File: config.mk
export PLATFORM = asap7
export DESIGN_NAME = pciei_sram_fifo_ctrl
export DESIGN_NICKNAME = d
export VERILOG_FILES = /design/src/rtl/pciei_sram_fifo_ctrl_pkg.sv /design/src/rtl/pciei_fifo_out_stage.sv /design/src/rtl/pciei_sram_fifo_ctrl.sv
export SDC_FILE = /design/constraint.sdc
export NUM_CORES = 1
export LEC_CHECK = 0
export ABC_AREA = 1
export CAP_MARGIN = 20
export CORE_ASPECT_RATIO = 2
export CORE_MARGIN = 0.5
export CORE_UTILIZATION = 45
export CORNER = BC
export DETAILED_ROUTE_END_ITERATION = 12
export DONT_BUFFER_PORTS = 1
export MAX_ROUTING_LAYER = M5
export PLACE_DENSITY = 0.69
export SETUP_SLACK_MARGIN = 5.0
export SLEW_MARGIN = 0
export SYNTH_ARGS = -nofsm -noshare
export SYNTH_HDL_FRONTEND = slang
export SYNTH_HIERARCHICAL = 1
export SYNTH_MINIMUM_KEEP_SIZE = 0
export SYNTH_SLANG_ARGS = --single-unit
File: constraint.sdc
# times in ps, capacitances in fF
create_clock -name clk -period 540 [get_ports clk]
set_input_delay 27 -clock clk [delete_from_list [all_inputs] [get_ports clk]]
set_output_delay 27 -clock clk [all_outputs]
set_load 5 [all_outputs]
File: src/rtl/pciei_sram_fifo_ctrl_pkg.sv
// rtl/pciei_sram_fifo_ctrl_pkg.sv - shared constants and push/pop qualifiers for pciei FIFOs
package pciei_sram_fifo_ctrl_pkg;

  typedef enum logic [1:0] {
    FIFO_ERR_NONE      = 2'd0,
    FIFO_ERR_OVERFLOW  = 2'd1,
    FIFO_ERR_UNDERFLOW = 2'd2
  } fifo_err_e;

  localparam logic [2:0] OUT_STAGE_DEPTH = 3'd2;

  function automatic logic push_qual(input logic wr_en, input logic full);
    return wr_en & ~full;
  endfunction

  function automatic logic pop_qual(input logic rd_en, input logic empty);
    return rd_en & ~empty;
  endfunction

endpackage

File: src/rtl/pciei_fifo_out_stage.sv
// rtl/pciei_fifo_out_stage.sv - two-entry head/skid output register for FWFT FIFOs
module pciei_fifo_out_stage
  import pciei_sram_fifo_ctrl_pkg::*;
#(
  parameter int DATA_WIDTH = 88
) (
  input  logic                  clk,
  input  logic                  rst_n,
  input  logic                  load,
  input  logic [DATA_WIDTH-1:0] load_data,
  input  logic                  pop,
  output logic [DATA_WIDTH-1:0] head,
  output logic [1:0]            out_cnt
);

  logic [DATA_WIDTH-1:0] head_q, head_d, skid_q, skid_d;
  logic [1:0]            cnt_q, cnt_d;

  always_comb begin
    head_d = head_q;
    skid_d = skid_q;
    cnt_d  = cnt_q;
    if (pop && cnt_q == 2'd2) head_d = skid_q;
    // a return lands in head only when head is free (or being vacated with no skid behind it)
    if (load) begin
      if (cnt_q == 2'd0 || (cnt_q == 2'd1 && pop)) head_d = load_data;
      else skid_d = load_data;
    end
    case ({load, pop})
      2'b10:   cnt_d = cnt_q + 2'd1;
      2'b01:   cnt_d = cnt_q - 2'd1;
      default: cnt_d = cnt_q;
    endcase
  end

  always_ff @(posedge clk or negedge rst_n) begin
    if (!rst_n) begin
      head_q <= '0;
      skid_q <= '0;
      cnt_q  <= 2'd0;
    end else begin
      head_q <= head_d;
      skid_q <= skid_d;
      cnt_q  <= cnt_d;
    end
  end

  assign head    = head_q;
  assign out_cnt = cnt_q;

endmodule

File: src/rtl/pciei_sram_fifo_ctrl.sv
// rtl/pciei_sram_fifo_ctrl.sv - FWFT FIFO controller using an external two-port SRAM as storage
// Pointers, occupancy counters and SRAM strobes live here; the head/skid stage is a sub-module.
module pciei_sram_fifo_ctrl
  import pciei_sram_fifo_ctrl_pkg::*;
#(
  parameter int DATA_WIDTH = 88,
  parameter int ADDR_WIDTH = 10,
  parameter int FIFO_DEPTH = 1024
) (
  input  logic                  clk,
  input  logic                  rst_n,
  input  logic                  wr_en,
  input  logic [DATA_WIDTH-1:0] wr_data,
  output logic                  full,
  input  logic                  rd_en,
  output logic [DATA_WIDTH-1:0] rd_data,
  output logic                  empty,
  output logic [ADDR_WIDTH:0]   count,
  output logic                  overflow,
  output logic                  underflow,
  output logic                  sram_wr_cen,
  output logic [ADDR_WIDTH-1:0] sram_wr_a,
  output logic [DATA_WIDTH-1:0] sram_wr_d,
  output logic                  sram_rd_cen,
  output logic [ADDR_WIDTH-1:0] sram_rd_a,
  input  logic [DATA_WIDTH-1:0] sram_rd_q
);

  localparam logic [ADDR_WIDTH:0]   DEPTH_CNT = (ADDR_WIDTH + 1)'(FIFO_DEPTH);
  localparam logic [ADDR_WIDTH:0]   CNT_ONE   = {{ADDR_WIDTH{1'b0}}, 1'b1};
  localparam logic [ADDR_WIDTH-1:0] PTR_ONE   = {{(ADDR_WIDTH - 1){1'b0}}, 1'b1};

  logic [ADDR_WIDTH-1:0] wr_ptr_q, wr_ptr_d, rd_ptr_q, rd_ptr_d;
  logic [ADDR_WIDTH:0]   mem_cnt_q, mem_cnt_d, count_q, count_d;
  logic                  inflight_q, inflight_d;
  logic                  overflow_q, overflow_d, underflow_q, underflow_d;
  logic [1:0]            out_cnt;
  logic [2:0]            stage_occ;
  logic                  push, pop, issue;

  assign full  = (count_q == DEPTH_CNT);
  assign empty = (out_cnt == 2'd0);
  // the write strobe must read idle while reset is held, whatever wr_en does
  assign push  = push_qual(wr_en, full) & rst_n;
  assign pop   = pop_qual(rd_en, empty);

  // only prefetch when the output stage will still have room once the read returns
  assign stage_occ = {1'b0, out_cnt} + {2'b00, inflight_q} - {2'b00, pop};
  assign issue     = (mem_cnt_q != '0) && (stage_occ < OUT_STAGE_DEPTH);

  always_comb begin
    wr_ptr_d    = wr_ptr_q;
    rd_ptr_d    = rd_ptr_q;
    mem_cnt_d   = mem_cnt_q;
    count_d     = count_q;
    inflight_d  = issue;
    overflow_d  = wr_en & full;
    underflow_d = rd_en & empty;
    if (push)  wr_ptr_d = wr_ptr_q + PTR_ONE;
    if (issue) rd_ptr_d = rd_ptr_q + PTR_ONE;
    case ({push, issue})
      2'b10:   mem_cnt_d = mem_cnt_q + CNT_ONE;
      2'b01:   mem_cnt_d = mem_cnt_q - CNT_ONE;
      default: mem_cnt_d = mem_cnt_q;
    endcase
    case ({push, pop})
      2'b10:   count_d = count_q + CNT_ONE;
      2'b01:   count_d = count_q - CNT_ONE;
      default: count_d = count_q;
    endcase
  end

  always_ff @(posedge clk or negedge rst_n) begin
    if (!rst_n) begin
      wr_ptr_q    <= '0;
      rd_ptr_q    <= '0;
      mem_cnt_q   <= '0;
      count_q     <= '0;
      inflight_q  <= 1'b0;
      overflow_q  <= 1'b0;
      underflow_q <= 1'b0;
    end else begin
      wr_ptr_q    <= wr_ptr_d;
      rd_ptr_q    <= rd_ptr_d;
      mem_cnt_q   <= mem_cnt_d;
      count_q     <= count_d;
      inflight_q  <= inflight_d;
      overflow_q  <= overflow_d;
      underflow_q <= underflow_d;
    end
  end

  pciei_fifo_out_stage #(
    .DATA_WIDTH(DATA_WIDTH)
  ) u_out_stage (
    .clk      (clk),
    .rst_n    (rst_n),
    .load     (inflight_q),
    .load_data(sram_rd_q),
    .pop      (pop),
    .head     (rd_data),
    .out_cnt  (out_cnt)
  );

  assign count       = count_q;
  assign overflow    = overflow_q;
  assign underflow   = underflow_q;
  assign sram_wr_cen = ~push;
  assign sram_wr_a   = wr_ptr_q;
  assign sram_wr_d   = push ? wr_data : '0;
  assign sram_rd_cen = ~issue;
  assign sram_rd_a   = rd_ptr_q;

endmodule

Yosys cells after proc, flatten, opt, wreduce, memory -nomap -nowiden
Index checks and enable logic that the tools add are counted.

Add/subtract/negate cells: 10. Magnitude comparators: 1. Eq/ne operators: 9. Muxes and demuxes: 7. Bitwise logic cells: 10. Reduce and logical (&&, ||, !) cells: 10.

Operators by type and width (number): 88-bit two-way mux (4); 11-bit one-hot mux with 2 select lines (2); 11-bit by 1-bit adder with 11-bit output (second input constant) (2); 11-bit by 1-bit subtractor with 11-bit output (second input constant) (2); 10-bit by 1-bit adder with 10-bit output (second input constant) (2); 11-bit equality test (second input constant) (1); 11-bit nonzero test (1); 2-bit by 1-bit equality test with 1-bit output (second input constant) (4); 2-bit equality test (second input constant) (4); 2-bit nonzero test (3); 1-bit AND (5); 1-bit NOT (5); 2-bit one-hot mux with 2 select lines (1); 2-bit by 1-bit adder with 3-bit output (1); 1-bit logical AND (3); 3-bit by 2-bit less-than comparator with 1-bit output (second input constant) (1); 3-bit by 1-bit subtractor with 3-bit output (1); 2-bit by 1-bit adder with 2-bit output (second input constant) (1); 2-bit logical NOT (1); 2-bit AND reduction (1); 2-bit by 1-bit subtractor with 2-bit output (second input constant) (1); 1-bit logical OR (1).

Bits in registers: 223. Logic and storage cells: 57.

Logic depth before layout (Yosys ltp)
Gate-level depths: netlist (run 1).

Depth after elaboration: 8. Gate-level depth with buffers: 16. Depth with buffers taken out: 16.

By module
Netlist (run 1), hierarchy kept.

Modules (own cells, without submodules): pciei_fifo_out_stage (times used 1, cells an instance 1045, area each 143.146 um^2); pciei_sram_fifo_ctrl (times used 1, cells an instance 422, area each 54.281 um^2).

Worst setup path before layout (run 1)
Ideal clock, no wire load.

Path type: register -> register. Start: reg u_out_stage.cnt_q[1], in the netlist u_out_stage/out_cnt[1]. End: reg count_q[10], in the netlist count[10]. Setup time: 15.2 ps. Arrival time: 294.7 ps. Required time: 524.8 ps. Slack: 230.1 ps. Stages on the path, launching flop included: 14. Path buffers: 1. Period minus slack after synthesis: 309.9 ps. Path through: DFFASRHQNx1 > INVx1 > NOR2x1 > NOR2x1 > NAND2x2 > BUFx6f > INVx5 > FAx1 > INVx1 > NAND3x1 > OAI21x1 > AO21x1 > NAND2x1 > XOR2x1.

Word-level cells in the longest chain between the ends: 5.

RTL lines: from (decl) (RTL line pciei_fifo_out_stage.sv:17) `logic [1:0] cnt_q, cnt_d;`; from (signal assigned) (RTL line pciei_fifo_out_stage.sv:44) `cnt_q <= cnt_d;`; 2-bit logical NOT (*) (RTL line pciei_sram_fifo_ctrl.sv:42) `assign empty = (out_cnt == 2'd0);`; via empty (RTL line pciei_sram_fifo_ctrl.sv:17) `output logic empty,`; 1-bit NOT (*) (RTL line pciei_sram_fifo_ctrl_pkg.sv:17) `return rd_en & ~empty;`; 1-bit AND (*) (RTL line pciei_sram_fifo_ctrl_pkg.sv:17); via pop (RTL line pciei_sram_fifo_ctrl.sv:39) `logic push, pop, issue;`; 2-bit by 1-bit equality test with 1-bit output / 2-bit equality test (equally long branches) (RTL line pciei_sram_fifo_ctrl.sv:66) `case ({push, pop})`; 11-bit one-hot mux with 2 select lines / 2-bit nonzero test (equally long branches); to (signal assigned) (RTL line pciei_sram_fifo_ctrl.sv:86) `count_q <= count_d;`; to (decl) (RTL line pciei_sram_fifo_ctrl.sv:34) `logic [ADDR_WIDTH:0] mem_cnt_q, mem_cnt_d, count_q, count_d;`.

Mark *: on every way through the listed nets, which the timed path passes. The rest lies on a longest branch. A chain may end at the register's enable or synchronous reset.

Worst setup path in the final report (run 1)
Start: reg u_out_stage.cnt_q[1], in the netlist u_out_stage/out_cnt[1]. End: reg u_out_stage.head_q[49], in the netlist u_out_stage/head[49].

Word-level cells in the longest chain between the ends: 7.

RTL lines: 2-bit logical NOT (*) (RTL line pciei_sram_fifo_ctrl.sv:42); via empty (RTL line pciei_sram_fifo_ctrl.sv:17); 1-bit NOT (*) (RTL line pciei_sram_fifo_ctrl_pkg.sv:17); 1-bit AND (*) (RTL line pciei_sram_fifo_ctrl_pkg.sv:17); via pop (RTL line pciei_sram_fifo_ctrl.sv:39); 1-bit logical AND, on equally long branches (RTL line pciei_fifo_out_stage.sv:23, pciei_fifo_out_stage.sv:26); 88-bit two-way mux / 1-bit logical OR (equally long branches) (RTL line pciei_fifo_out_stage.sv:23, pciei_fifo_out_stage.sv:26); 88-bit two-way mux (RTL line pciei_fifo_out_stage.sv:26) `if (cnt_q == 2'd0 || (cnt_q == 2'd1 && pop)) head_d = load_data;`; 88-bit two-way mux (*) (RTL line pciei_fifo_out_stage.sv:25) `if (load) begin`; to (signal assigned) (RTL line pciei_fifo_out_stage.sv:38) `head_q <= '0;`; to (signal assigned) (RTL line pciei_fifo_out_stage.sv:42) `head_q <= head_d;`; to (decl) (RTL line pciei_fifo_out_stage.sv:16) `logic [DATA_WIDTH-1:0] head_q, head_d, skid_q, skid_d;`.

Marks and branches as above.

==> summary.txt, run 1 <==
Timing
  – Pins Over Slew Limit: 0
  – Tmin final: 382 ps
  – Worst-margin pin slew: 185 ps
  – Max-Slew Margin vs Limit: 0.423
  – Setup Skew: 7.61 ps
  – Worst hold slack: 2.31 ps
  – Final Hold Fails: 0
  – Final period util: 0.708
  – RSZ-0062 raised after global routing: no
  – Final setup vio count: 0
  – Setup TNS: 0 ps
  – Max frequency: 2620 MHz

Power and ir drop
  – P_leak: 118 nW
  – Maximum vdd drop: 8020 uV
  – Pwr Total: 0.00439 W
  – PwrDens: 18500 nW/um^2

Placed design
  – IO buf count: 0
  – Post-Place Cell Area: 210 um^2
  – Dpl hpwl: 2820 um
  – Placer Congestion: 0.728

Cells and area
  – Reg area: 84.5 um^2
  – Footprint of the multi-input gates: 96.5 um^2
  – Post-route cell area: 237 um^2
  – Area delta synth->final: 20.1%
  – Filler cell count: 2144
  – Share of cells above drive strength 1: 0.317
  – Layout net count: 2136
  – ANT cells: 0

Routing
  – DRT iter0 DRCs: 174
  – Overall via count from detail_route: 13100
  – Post-route DRC: 0
  – Vias/cell: 6.01
  – ANT nets after route: 0
  – WL/cell: 1.87 um
  – WL final: 4080 um
  – DRT Pass-1 Iters: 3

Floorplan
  – Full die area: 484 um^2
  – Die Y: 30.6 um
  – Core Area: 434 um^2
  – Row cnt: 109
  – Ports: 393
  – Die width: 15.8 um
  – Initial Utilization: 0.455

Clocking
  – # hold bufs at CTS: 302
  – H-tree Lvls: 1
  – Total CTS buffers: 12
  – Post-CTS setup buffers: 0
  – Clk buf depth: 3
  – Register clock-pin slew on the reported worst setup and hold paths: 18 ps
  – CTS tree: built
  – Clock Sinks: 223
  – Clock Latency Late Sink: 63 ps
  – Root Buffer: BUFx8

Min path
  – Hold path cells: 4
  – Hold Startpoint: wr_en
  – HP Class: input port to flip-flop
  – WHS Endpoint: overflow

Critical path
  – Reg2reg end: u_out_stage/head[49]
  – Worst EP required: 585 ps
  – Startpoint type of the worst setup path: flip-flop
  – Worst setup path class: flip-flop to flip-flop
  – Reg-to-reg critical path startpoint: u_out_stage/out_cnt[1]
  – Reg2Reg Depth: 9
  – Crit path DAT: 427 ps
  – R2R setup slack: 158 ps
  – CP Capture Type: flip-flop
  – Worst-path fanout max: 37

Global routing
  – Largest net degree at the start of global routing: 222
  – First-pass GRT wire length: 6400 um
  – Grt ovf: 0
  – Vias in the first global route: 13000
  – Global Route Usage Sum: 0.132

Synthesis
  – Syn avg cell area: 0.135 um^2
  – Leading area contributor after synthesis: DFFASRHQNx1
  – Ys flop type: DFFASRHQNx1
  – Synth top area share: 0.428
  – Synth area leaders: DFFASRHQNx1 (43%), NAND2x1 (13%), NOR2x1 (9.0%)
  – Fraction of the yosys area taken by sequential cells: 0.428
  – Syn Std Cell Area: 197 um^2
  – Cell with the most instances after synthesis: NAND2x1
  – Mapped Cells: 1467
  – Synth top cells by count: NAND2x1 (289), INVx1 (235), DFFASRHQNx1 (223)
  – Post-synth ARST share: 1.00
  – Synth cell types: 34
  – Seq cells post-synth: 223
  – Yosys warnings: 33

Outcome
  – Status: finished, final reports clean

Flow run
  – MaxCap Viol Count: 0
-- cell type report --
class,count,area share
clock inverters,1,0.000369
repair buffers,322,0.104
well taps,218,0.0268
multi-input cells,932,0.407
flip-flops and latches,223,0.356
tie cells,223,0.0411
clock buffers,19,0.0195
inverters,240,0.0448
-- worst max path at each step --
| stage | startpoint | end | slack, ps | depth (start not counted) |
|---|---|---|---|---|
| final | u_out_stage/out_cnt[1] | u_out_stage/head[49] | 158 | 9 |
| after global routing | u_out_stage/out_cnt[1] | u_out_stage/head[49] | 143 | 9 |
| after CTS | u_out_stage/out_cnt[1] | u_out_stage/head[44] | 158 | 9 |
| after detailed placement | u_out_stage/out_cnt[1] | u_out_stage/head[48] | 164 | 9 |
| after global placement | u_out_stage/out_cnt[1] | u_out_stage/head[53] | 170 | 9 |
| after floorplan | u_out_stage/out_cnt[1] | count[10] | 230 | 13 |
-- cells in the final DEF, fill, tap and decap left out --
| cell | count |
|---|---|
| AND2x2 | 110 |
| AND3x1 | 3 |
| AND3x2 | 1 |
| AND4x1 | 1 |
| AO21x1 | 19 |
| AOI21x1 | 17 |
| BUFx12 | 1 |
| BUFx16f | 12 |
| BUFx2 | 305 |
| BUFx3 | 10 |
| BUFx6f | 6 |
| BUFx8 | 7 |
| DFFASRHQNx1 | 223 |
| FAx1 | 2 |
| INVx1 | 235 |
| INVx2 | 3 |
| INVx3 | 1 |
| INVx4 | 1 |
| INVx5 | 1 |
| NAND2x1 | 288 |
| NAND2x2 | 9 |
| NAND3x1 | 8 |
| NOR2x1 | 204 |
| NOR2x2 | 10 |
| NOR3x1 | 89 |
| OA21x2 | 94 |
| OA22x2 | 2 |
| OA31x2 | 1 |
| OAI21x1 | 15 |
| OAI22x1 | 3 |
| OR2x2 | 2 |
| OR3x1 | 1 |
| OR4x1 | 2 |
| TIEHIx1 | 223 |
| XNOR2x1 | 1 |
| XOR2x1 | 4 |
| XOR2x2 | 46 |
-- power breakdown --
group	total [W]	switching [W]	internal [W]	leakage, nW
logic	0.00261	0.00159	0.00103	86.7
registers	0.00133	0.000214	0.00111	26.5
clock network	0.000449	0.000212	0.000237	4.56
-- through the flow --
stage	util	worst slack (ps)	std cells
3_3_place_gp	0.483	170	1852
5_1_grt	0.547	143	2178
4_1_cts	0.545	158	2174
3_5_place_dp	0.483	164	1852
6_report	0.547	158	2178
2_1_floorplan	-	230	1688
-- state kept, by name (all words and copies together) (netlist names), 2 cells and up --
| name | flops |
|---|---|
| count | 11 |
| u_out_stage/skid_q | 88 |
| sram_wr_a | 10 |
| sram_rd_a | 10 |
| u_out_stage/out_cnt | 2 |
| mem_cnt_q | 11 |
| u_out_stage/head | 88 |
-- logic make-up after synthesis --
family          synth area share
flops                      0.428
fa+ha+maj                0.00207
simple gates               0.364
compound gates            0.0807
other cells             0.000443
buf+inv                   0.0828
xor+xnor                  0.0418
-- worst max-delay path, cell delays in order, from the launching register on --
cell	delay, ps
DFFASRHQNx1	51
INVx1	28
NOR2x1	34
NOR2x1	38
OAI21x1	32
NOR2x1	18
NOR2x2	58
BUFx3	52
NAND2x1	13
NAND2x1	10
-- metal layers --
metal / routed length (um) / GRT usage / vias up / part of all wire
M6: 0 / - / 0 / 0
M1: - / - / 5098 / -
M3: 2210 / 0.235 / 779 / 0.54
M4: 381 / 0.0242 / 117 / 0.093
M5: 114 / 0.0206 / 0 / 0.028
M2: 1370 / 0.211 / 7087 / 0.34
M7: 0 / - / - / 0
No activity file was read; power rests on OpenSTA's default activity.
==> run 2: changes to the inputs <==
clock period = 360 ps   (was 540 ps; I/O delays follow)
==> run 2 against run 1 <==
  * Utilization up 1.5 points
  * Worst setup slack got worse by 130 ps
  * Clock-buffer cell count down 3
  * Sequential share of layout area fell by 0.97 points
  * Clock skew is 1.4 ps lower
  * Largest cell class unchanged
  * Largest power group unchanged
  * Highest routed layer unchanged
==> summary.txt, run 2 (same netlist as run 1, synthesis figures left out) <==
Clocking
  – H-tree Lvls: 1 (unchanged)
  – Clock Sinks: 223 (unchanged)
  – Root Buffer: BUFx8
  – CTS tree: built
  – Clock Latency Late Sink: 62 ps (about the same)
  – Total CTS buffers: 13 (+1)
  – Clk buf depth: 3 (unchanged)
  – Register clock-pin slew on the reported worst setup and hold paths: 15 ps (-3 ps)

Critical path
  – Reg2reg end: mem_cnt_q[7]
  – R2R setup slack: 28 ps (-129 ps)
  – Reg-to-reg critical path startpoint: u_out_stage/out_cnt[0]
  – Worst setup path class: flip-flop to output port
  – Worst path slowest cell: BUFx3
  – Reg2Reg Depth: 15 (+6)
  – Worst EP required: 342 ps (-243 ps)
  – CP Capture Type: output port
  – Startpoint type of the worst setup path: flip-flop
  – Cell breakdown of the critical path: NAND2x1 -> INVx1 -> NAND2x1 -> NOR2x1 -> AOI21x1 -> BUFx3 -> BUFx3 -> AND2x2
  – Crit path DAT: 317 ps (-110 ps)
  – Worst-path fanout max: 71 (+92%)
  – CP peak stage delay: 55 ps (-3 ps)

Routing
  – Overall via count from detail_route: 13300 (+1.4%)
  – DRT Pass-1 Iters: 4 (+1)
  – WL final: 4000 um (-1.9%)
  – DRT iter0 DRCs: 152 (-13%)
  – ANT nets after route: 0 (unchanged)
  – Post-route DRC: 0 (unchanged)
  – Vias/cell: 5.89 (-1.9%)
  – WL/cell: 1.78 um (-5.1%)

Flow run
  – MaxCap Viol Count: 0 (unchanged)

Timing
  – Final setup vio count: 0 (unchanged)
  – Final Hold Fails: 0 (unchanged)
  – Worst-margin pin slew: 212 ps (+27.8 ps)
  – RSZ-0062 raised after global routing: no
  – Final period util: 0.932
  – Pins Over Slew Limit: 0 (unchanged)
  – Setup Skew: 6.25 ps (-1.36 ps)
  – Max-Slew Margin vs Limit: 0.337 (-0.0867)
  – Setup TNS: 0 ps (unchanged)
  – Max frequency: 2980 MHz
  – Tmin final: 335 ps
  – Worst setup margin: 24.6 ps (-133 ps)

Power and ir drop
  – P_leak: 123 nW (+4.3%)
  – Pwr Total: 0.00666 W (+52%)
  – PwrDens: 27300 nW/um^2 (+48%)
  – Maximum vdd drop: 7760 uV (-3.2%)

Floorplan
  – Ports: 393 (unchanged)
  – Row cnt: 109 (unchanged)
  – Die width: 15.8 um (unchanged)
  – Core Area: 434 um^2 (unchanged)
  – Full die area: 484 um^2 (unchanged)
  – Initial Utilization: 0.455 (unchanged)
  – Die Y: 30.6 um (unchanged)

Placed design
  – Placer Congestion: 0.725 (-0.32%)
  – IO buf count: 0 (unchanged)
  – Inst Count DP: 1863 (+0.59%)
  – Dpl hpwl: 2780 um (-1.3%)
  – DP Worst Slack: 36.6 ps (-128 ps)

Min path
  – HP Class: input port to flip-flop
  – WHS Endpoint: u_out_stage/head[1]
  – Hold Startpoint: sram_rd_q[1]
  – Hold path cells: 6 (+2)

Cells and area
  – Most frequent cells in the layout: BUFx2 (365), NAND2x1 (288), INVx1 (235)
  – Fin cells: 2252 (+3.4%)
  – Commonest non-fill, non-tap cell in the layout: BUFx2
  – ANT cells: 0 (unchanged)
  – Filler cell count: 2131 (-0.61%)
  – Layout net count: 2211 (+3.5%)
  – Footprint of the multi-input gates: 96.5 um^2 (unchanged)
  – Area delta synth->final: 23.5%
  – Reg area: 84.5 um^2 (unchanged)
  – Share of cells above drive strength 1: 0.342 (+0.0248)

Global routing
  – Grt ovf: 0 (unchanged)
  – Largest net degree at the start of global routing: 212 (-4.5%)
  – First-pass GRT wire length: 6410 um (+0.14%)
  – Global Route Usage Sum: 0.131 (-0.00162)
  – Vias in the first global route: 13200 (+1.6%)

Outcome
  – Status: finished, final reports clean
-- run 2: power breakdown --
group	internal (W)	leakage (nW)	switching [W]	total, W
Sequential	0.00167	26.5	0.000319	0.00199
Combinational	0.00160	91.6	0.00238	0.00398
Clock	0.000352	4.76	0.000340	0.000693
Total	0.00362	123	0.00304	0.00666
-- run 2: area by class of cell --
cell class	instances	area share
multi-input combinational	932	0.396
tap	218	0.0261
clock buffer	16	0.0179
sequential	223	0.347
clock inverter	4	0.00275
inverter	240	0.0436
timing repair buffer	396	0.127
tie	223	0.0400
-- run 2: worst max-delay path: cells and delay by family (launching register included) --
family	cells	cell delay [ps]
compound gates	1	19
flops	1	51
buf+inv	3	97
simple gates	4	75
-- run 2: what timing repair did --
action                                  4_1_cts  5_1_grt
hold buffers                                364        2
hold endpoints to repair                    403       28
setup buffers                                 0        0
endpoints found under the setup margin        0        0
-- run 2: how the worst max path moves through the flow --
stage	end	from	slack (ps)	cells past startpoint
global placement	count[10]	u_out_stage/out_cnt[1]	45	12
detailed placement	mem_cnt_q[7]	u_out_stage/out_cnt[0]	37	15
CTS	sram_wr_d[69]	count[9]	22	8
global route	sram_wr_d[69]	count[9]	12	8
floorplan	count[10]	u_out_stage/out_cnt[1]	50	13
finish	sram_wr_d[69]	count[9]	25	8
-- run 2: stage by stage --
stage / area [um^2] / utilization / hold slack (ps)
after floorplan: 207 / - / 1.10
after global placement: 211 / 0.486 / 8.95
after detailed placement: 211 / 0.486 / 9.33
after CTS: 243 / 0.559 / 0.269
after global routing: 244 / 0.562 / 1.49
final: 244 / 0.562 / 3.45
-- run 2: layer usage --
metal,up-vias,wire (um),share of wire,global-route usage
M1,5244,-,-,-
M2,7169,1380,0.34,0.212
M3,735,2130,0.53,0.226
M4,116,360,0.090,0.0253
M5,0,132,0.033,0.0234
M6,0,0,0,-
M7,-,0,0,-
==> run 3: changes to the inputs <==
CELL_PAD_IN_SITES_DETAIL_PLACEMENT = 1   (was unset)
CELL_PAD_IN_SITES_GLOBAL_PLACEMENT = 1   (was unset)
PLACE_DENSITY = 0.83   (was 0.69)
==> run 3 against run 2 <==
  * Clock skew up 2.4 ps
  * Flip-flop and latch count unchanged
  * Final area down 0.37%
  * Combinational power up 1%
  * Critical path depth up 1
  * Wire length up 25%
  * Maximum frequency down 2.7%
==> summary.txt, run 3 (same netlist as run 1, synthesis figures left out) <==
Clocking
  – Clk buf depth: 3 (unchanged)
  – Root Buffer: BUFx8
  – H-tree Lvls: 1 (unchanged)
  – Total CTS buffers: 12 (-1)
  – CTS tree: built
  – Register clock-pin slew on the reported worst setup and hold paths: 21 ps (+6 ps)
  – Clock Latency Late Sink: 64 ps (+2 ps)
  – Clock Sinks: 223 (unchanged)

Timing
  – Max-Slew Margin vs Limit: 0.359 (+0.0225)
  – Max frequency: 2900 MHz (-2.7%)
  – Tmin final: 345 ps (+9.39 ps)
  – Worst-margin pin slew: 205 ps (-7.19 ps)
  – Setup TNS: 0 ps (unchanged)
  – Final Hold Fails: 0 (unchanged)
  – Final setup vio count: 0 (unchanged)
  – Pins Over Slew Limit: 0 (unchanged)
  – RSZ-0062 raised after global routing: no
  – Setup Skew: 8.62 ps (+2.37 ps)
  – Final period util: 0.958 (+0.0261)

Cells and area
  – Share of cells above drive strength 1: 0.343 (about the same)
  – Layout net count: 2211 (unchanged)
  – Area delta synth->final: 23.0%
  – ANT cells: 0 (unchanged)
  – Post-route cell area: 243 um^2 (-0.37%)
  – Most frequent cells in the layout: BUFx2 (369), NAND2x1 (288), INVx1 (235)
  – Commonest non-fill, non-tap cell in the layout: BUFx2
  – Filler cell count: 3124 (+47%)

Power and ir drop
  – PwrDens: 27600 nW/um^2 (+0.90%)
  – Maximum vdd drop: 7860 uV (+1.3%)
  – P_leak: 122 nW (-0.80%)

Routing
  – WL final: 4980 um (+25%)
  – Vias/cell: 6.12 (+4.0%)
  – DRT iter0 DRCs: 242 (+59%)
  – ANT nets after route: 0 (unchanged)
  – Post-route DRC: 0 (unchanged)
  – Overall via count from detail_route: 13800 (+4.0%)
  – WL/cell: 2.21 um (+24%)
  – DRT Pass-1 Iters: 4 (unchanged)

Min path
  – HP Class: input port to flip-flop
  – WHS Endpoint: u_out_stage/head[2]
  – Hold path cells: 6 (unchanged)
  – Hold Startpoint: sram_rd_q[2]

Outcome
  – Status: finished, final reports clean

Critical path
  – Reg2Reg Depth: 9 (-6)
  – Crit path DAT: 391 ps (+74 ps)
  – Worst path slowest cell: DFFASRHQNx1
  – CP peak stage delay: 52 ps (-3 ps)
  – Worst-path fanout max: 48 (-32%)
  – Reg2reg end: u_out_stage/skid_q[51]
  – Most used cell, CP: NOR2x1
  – Worst setup path class: flip-flop to flip-flop
  – CP Capture Type: flip-flop
  – Reg-to-reg critical path startpoint: u_out_stage/out_cnt[1]
  – Cell breakdown of the critical path: INVx1 -> NOR2x1 -> NOR2x1 -> OAI21x1 -> NAND2x2 -> BUFx6f -> NAND2x1 -> OA21x2 -> BUFx2
  – R2R setup slack: 15 ps (-13 ps)
  – Worst EP required: 406 ps (+64 ps)
  – Startpoint type of the worst setup path: flip-flop

Floorplan
  – Die Y: 30.6 um (unchanged)
  – Core Area: 434 um^2 (unchanged)
  – Row cnt: 109 (unchanged)
  – Full die area: 484 um^2 (unchanged)
  – Die width: 15.8 um (unchanged)
  – Initial Utilization: 0.455 (unchanged)
  – Ports: 393 (unchanged)

Global routing
  – Largest net degree at the start of global routing: 215 (+1.4%)
  – Vias in the first global route: 14400 (+9.0%)
  – First-pass GRT wire length: 7690 um (+20%)
  – Global Route Usage Sum: 0.161 (+0.0304)
  – Grt ovf: 0 (unchanged)

Placed design
  – Placer Congestion: 0.773 (+6.6%)
  – IO buf count: 0 (unchanged)
  – Post-Place Cell Area: 211 um^2 (-0.14%)
  – Dpl hpwl: 3180 um (+14%)

Flow run
  – MaxCap Viol Count: 0 (unchanged)
==> run 3: changes by cell type in the layout (fill, tap and decap cells not counted), sizes merged <==
cell / before / now
BUF: 412 / 415
INV: 243 / 242
CKINVDC: 1 / 0
==> run 3: worst max path at each step <==
stage | startpoint | slack [ps] | end
floorplan | u_out_stage/out_cnt[1] | 50 | count[10]
global placement | u_out_stage/out_cnt[1] | 45 | count[10]
detailed placement | u_out_stage/out_cnt[1] | 37 | count[10]
CTS | count[2] | 31 | sram_wr_d[11]
global route | u_out_stage/out_cnt[1] | 7 | u_out_stage/skid_q[51]
finish | u_out_stage/out_cnt[1] | 15 | u_out_stage/skid_q[51]
==> run 3: layout make-up <==
type,instances,area [um^2],share of cell area
inverter,240,10.6,0.0438
clock buffer,18,4.40,0.0181
clock inverter,2,0.204,0.000840
tap,218,6.36,0.0262
sequential,223,84.5,0.348
multi-input combinational,932,96.5,0.397
tie,223,9.75,0.0402
timing repair buffer,397,30.5,0.126
==> run 3: metrics by stage <==
stage          setup slack (ps)  utilization  power, W  hold WS, ps  cells
2_1_floorplan              50.1            -   0.00531         1.10   1688
3_3_place_gp               45.2        0.486   0.00555         9.23   1863
3_5_place_dp               37.2        0.486   0.00561         8.99   1863
4_1_cts                    31.1        0.558   0.00666       0.0197   2249
5_1_grt                    6.80        0.560   0.00691         1.63   2253
6_report                   15.2        0.560   0.00670         1.65   2253
==> run 3: power breakdown <==
part | switching, W | total [W] | internal (W)
sequential | 0.000343 | 0.00201 | 0.00167
combinational | 0.00245 | 0.00402 | 0.00157
clock | 0.000328 | 0.000668 | 0.000340
==> run 3: worst max-delay path: cells and delay by family (launching register included) <==
kind / cells / cell delay [ps]
DFF: 1 / 52
and+or+nand+nor: 4 / 98
AOI/OAI and AO/OA: 2 / 68
buffers and inverters: 3 / 71
==> run 3: timing repair <==
action / 4_1_cts / 5_1_grt
setup buffers: 0 / 0
hold endpoints to repair: 403 / 39
hold buffers: 366 / 2
==> run 3: per-layer routing <==
metal / vias up / routed length (um) / track usage
M7: - / 0 / -
M6: 0 / 0 / -
M5: 0 / 139 / 0.0248
M4: 128 / 429 / 0.0318
M3: 782 / 2790 / 0.292
M2: 7638 / 1620 / 0.246
M1: 5250 / - / -
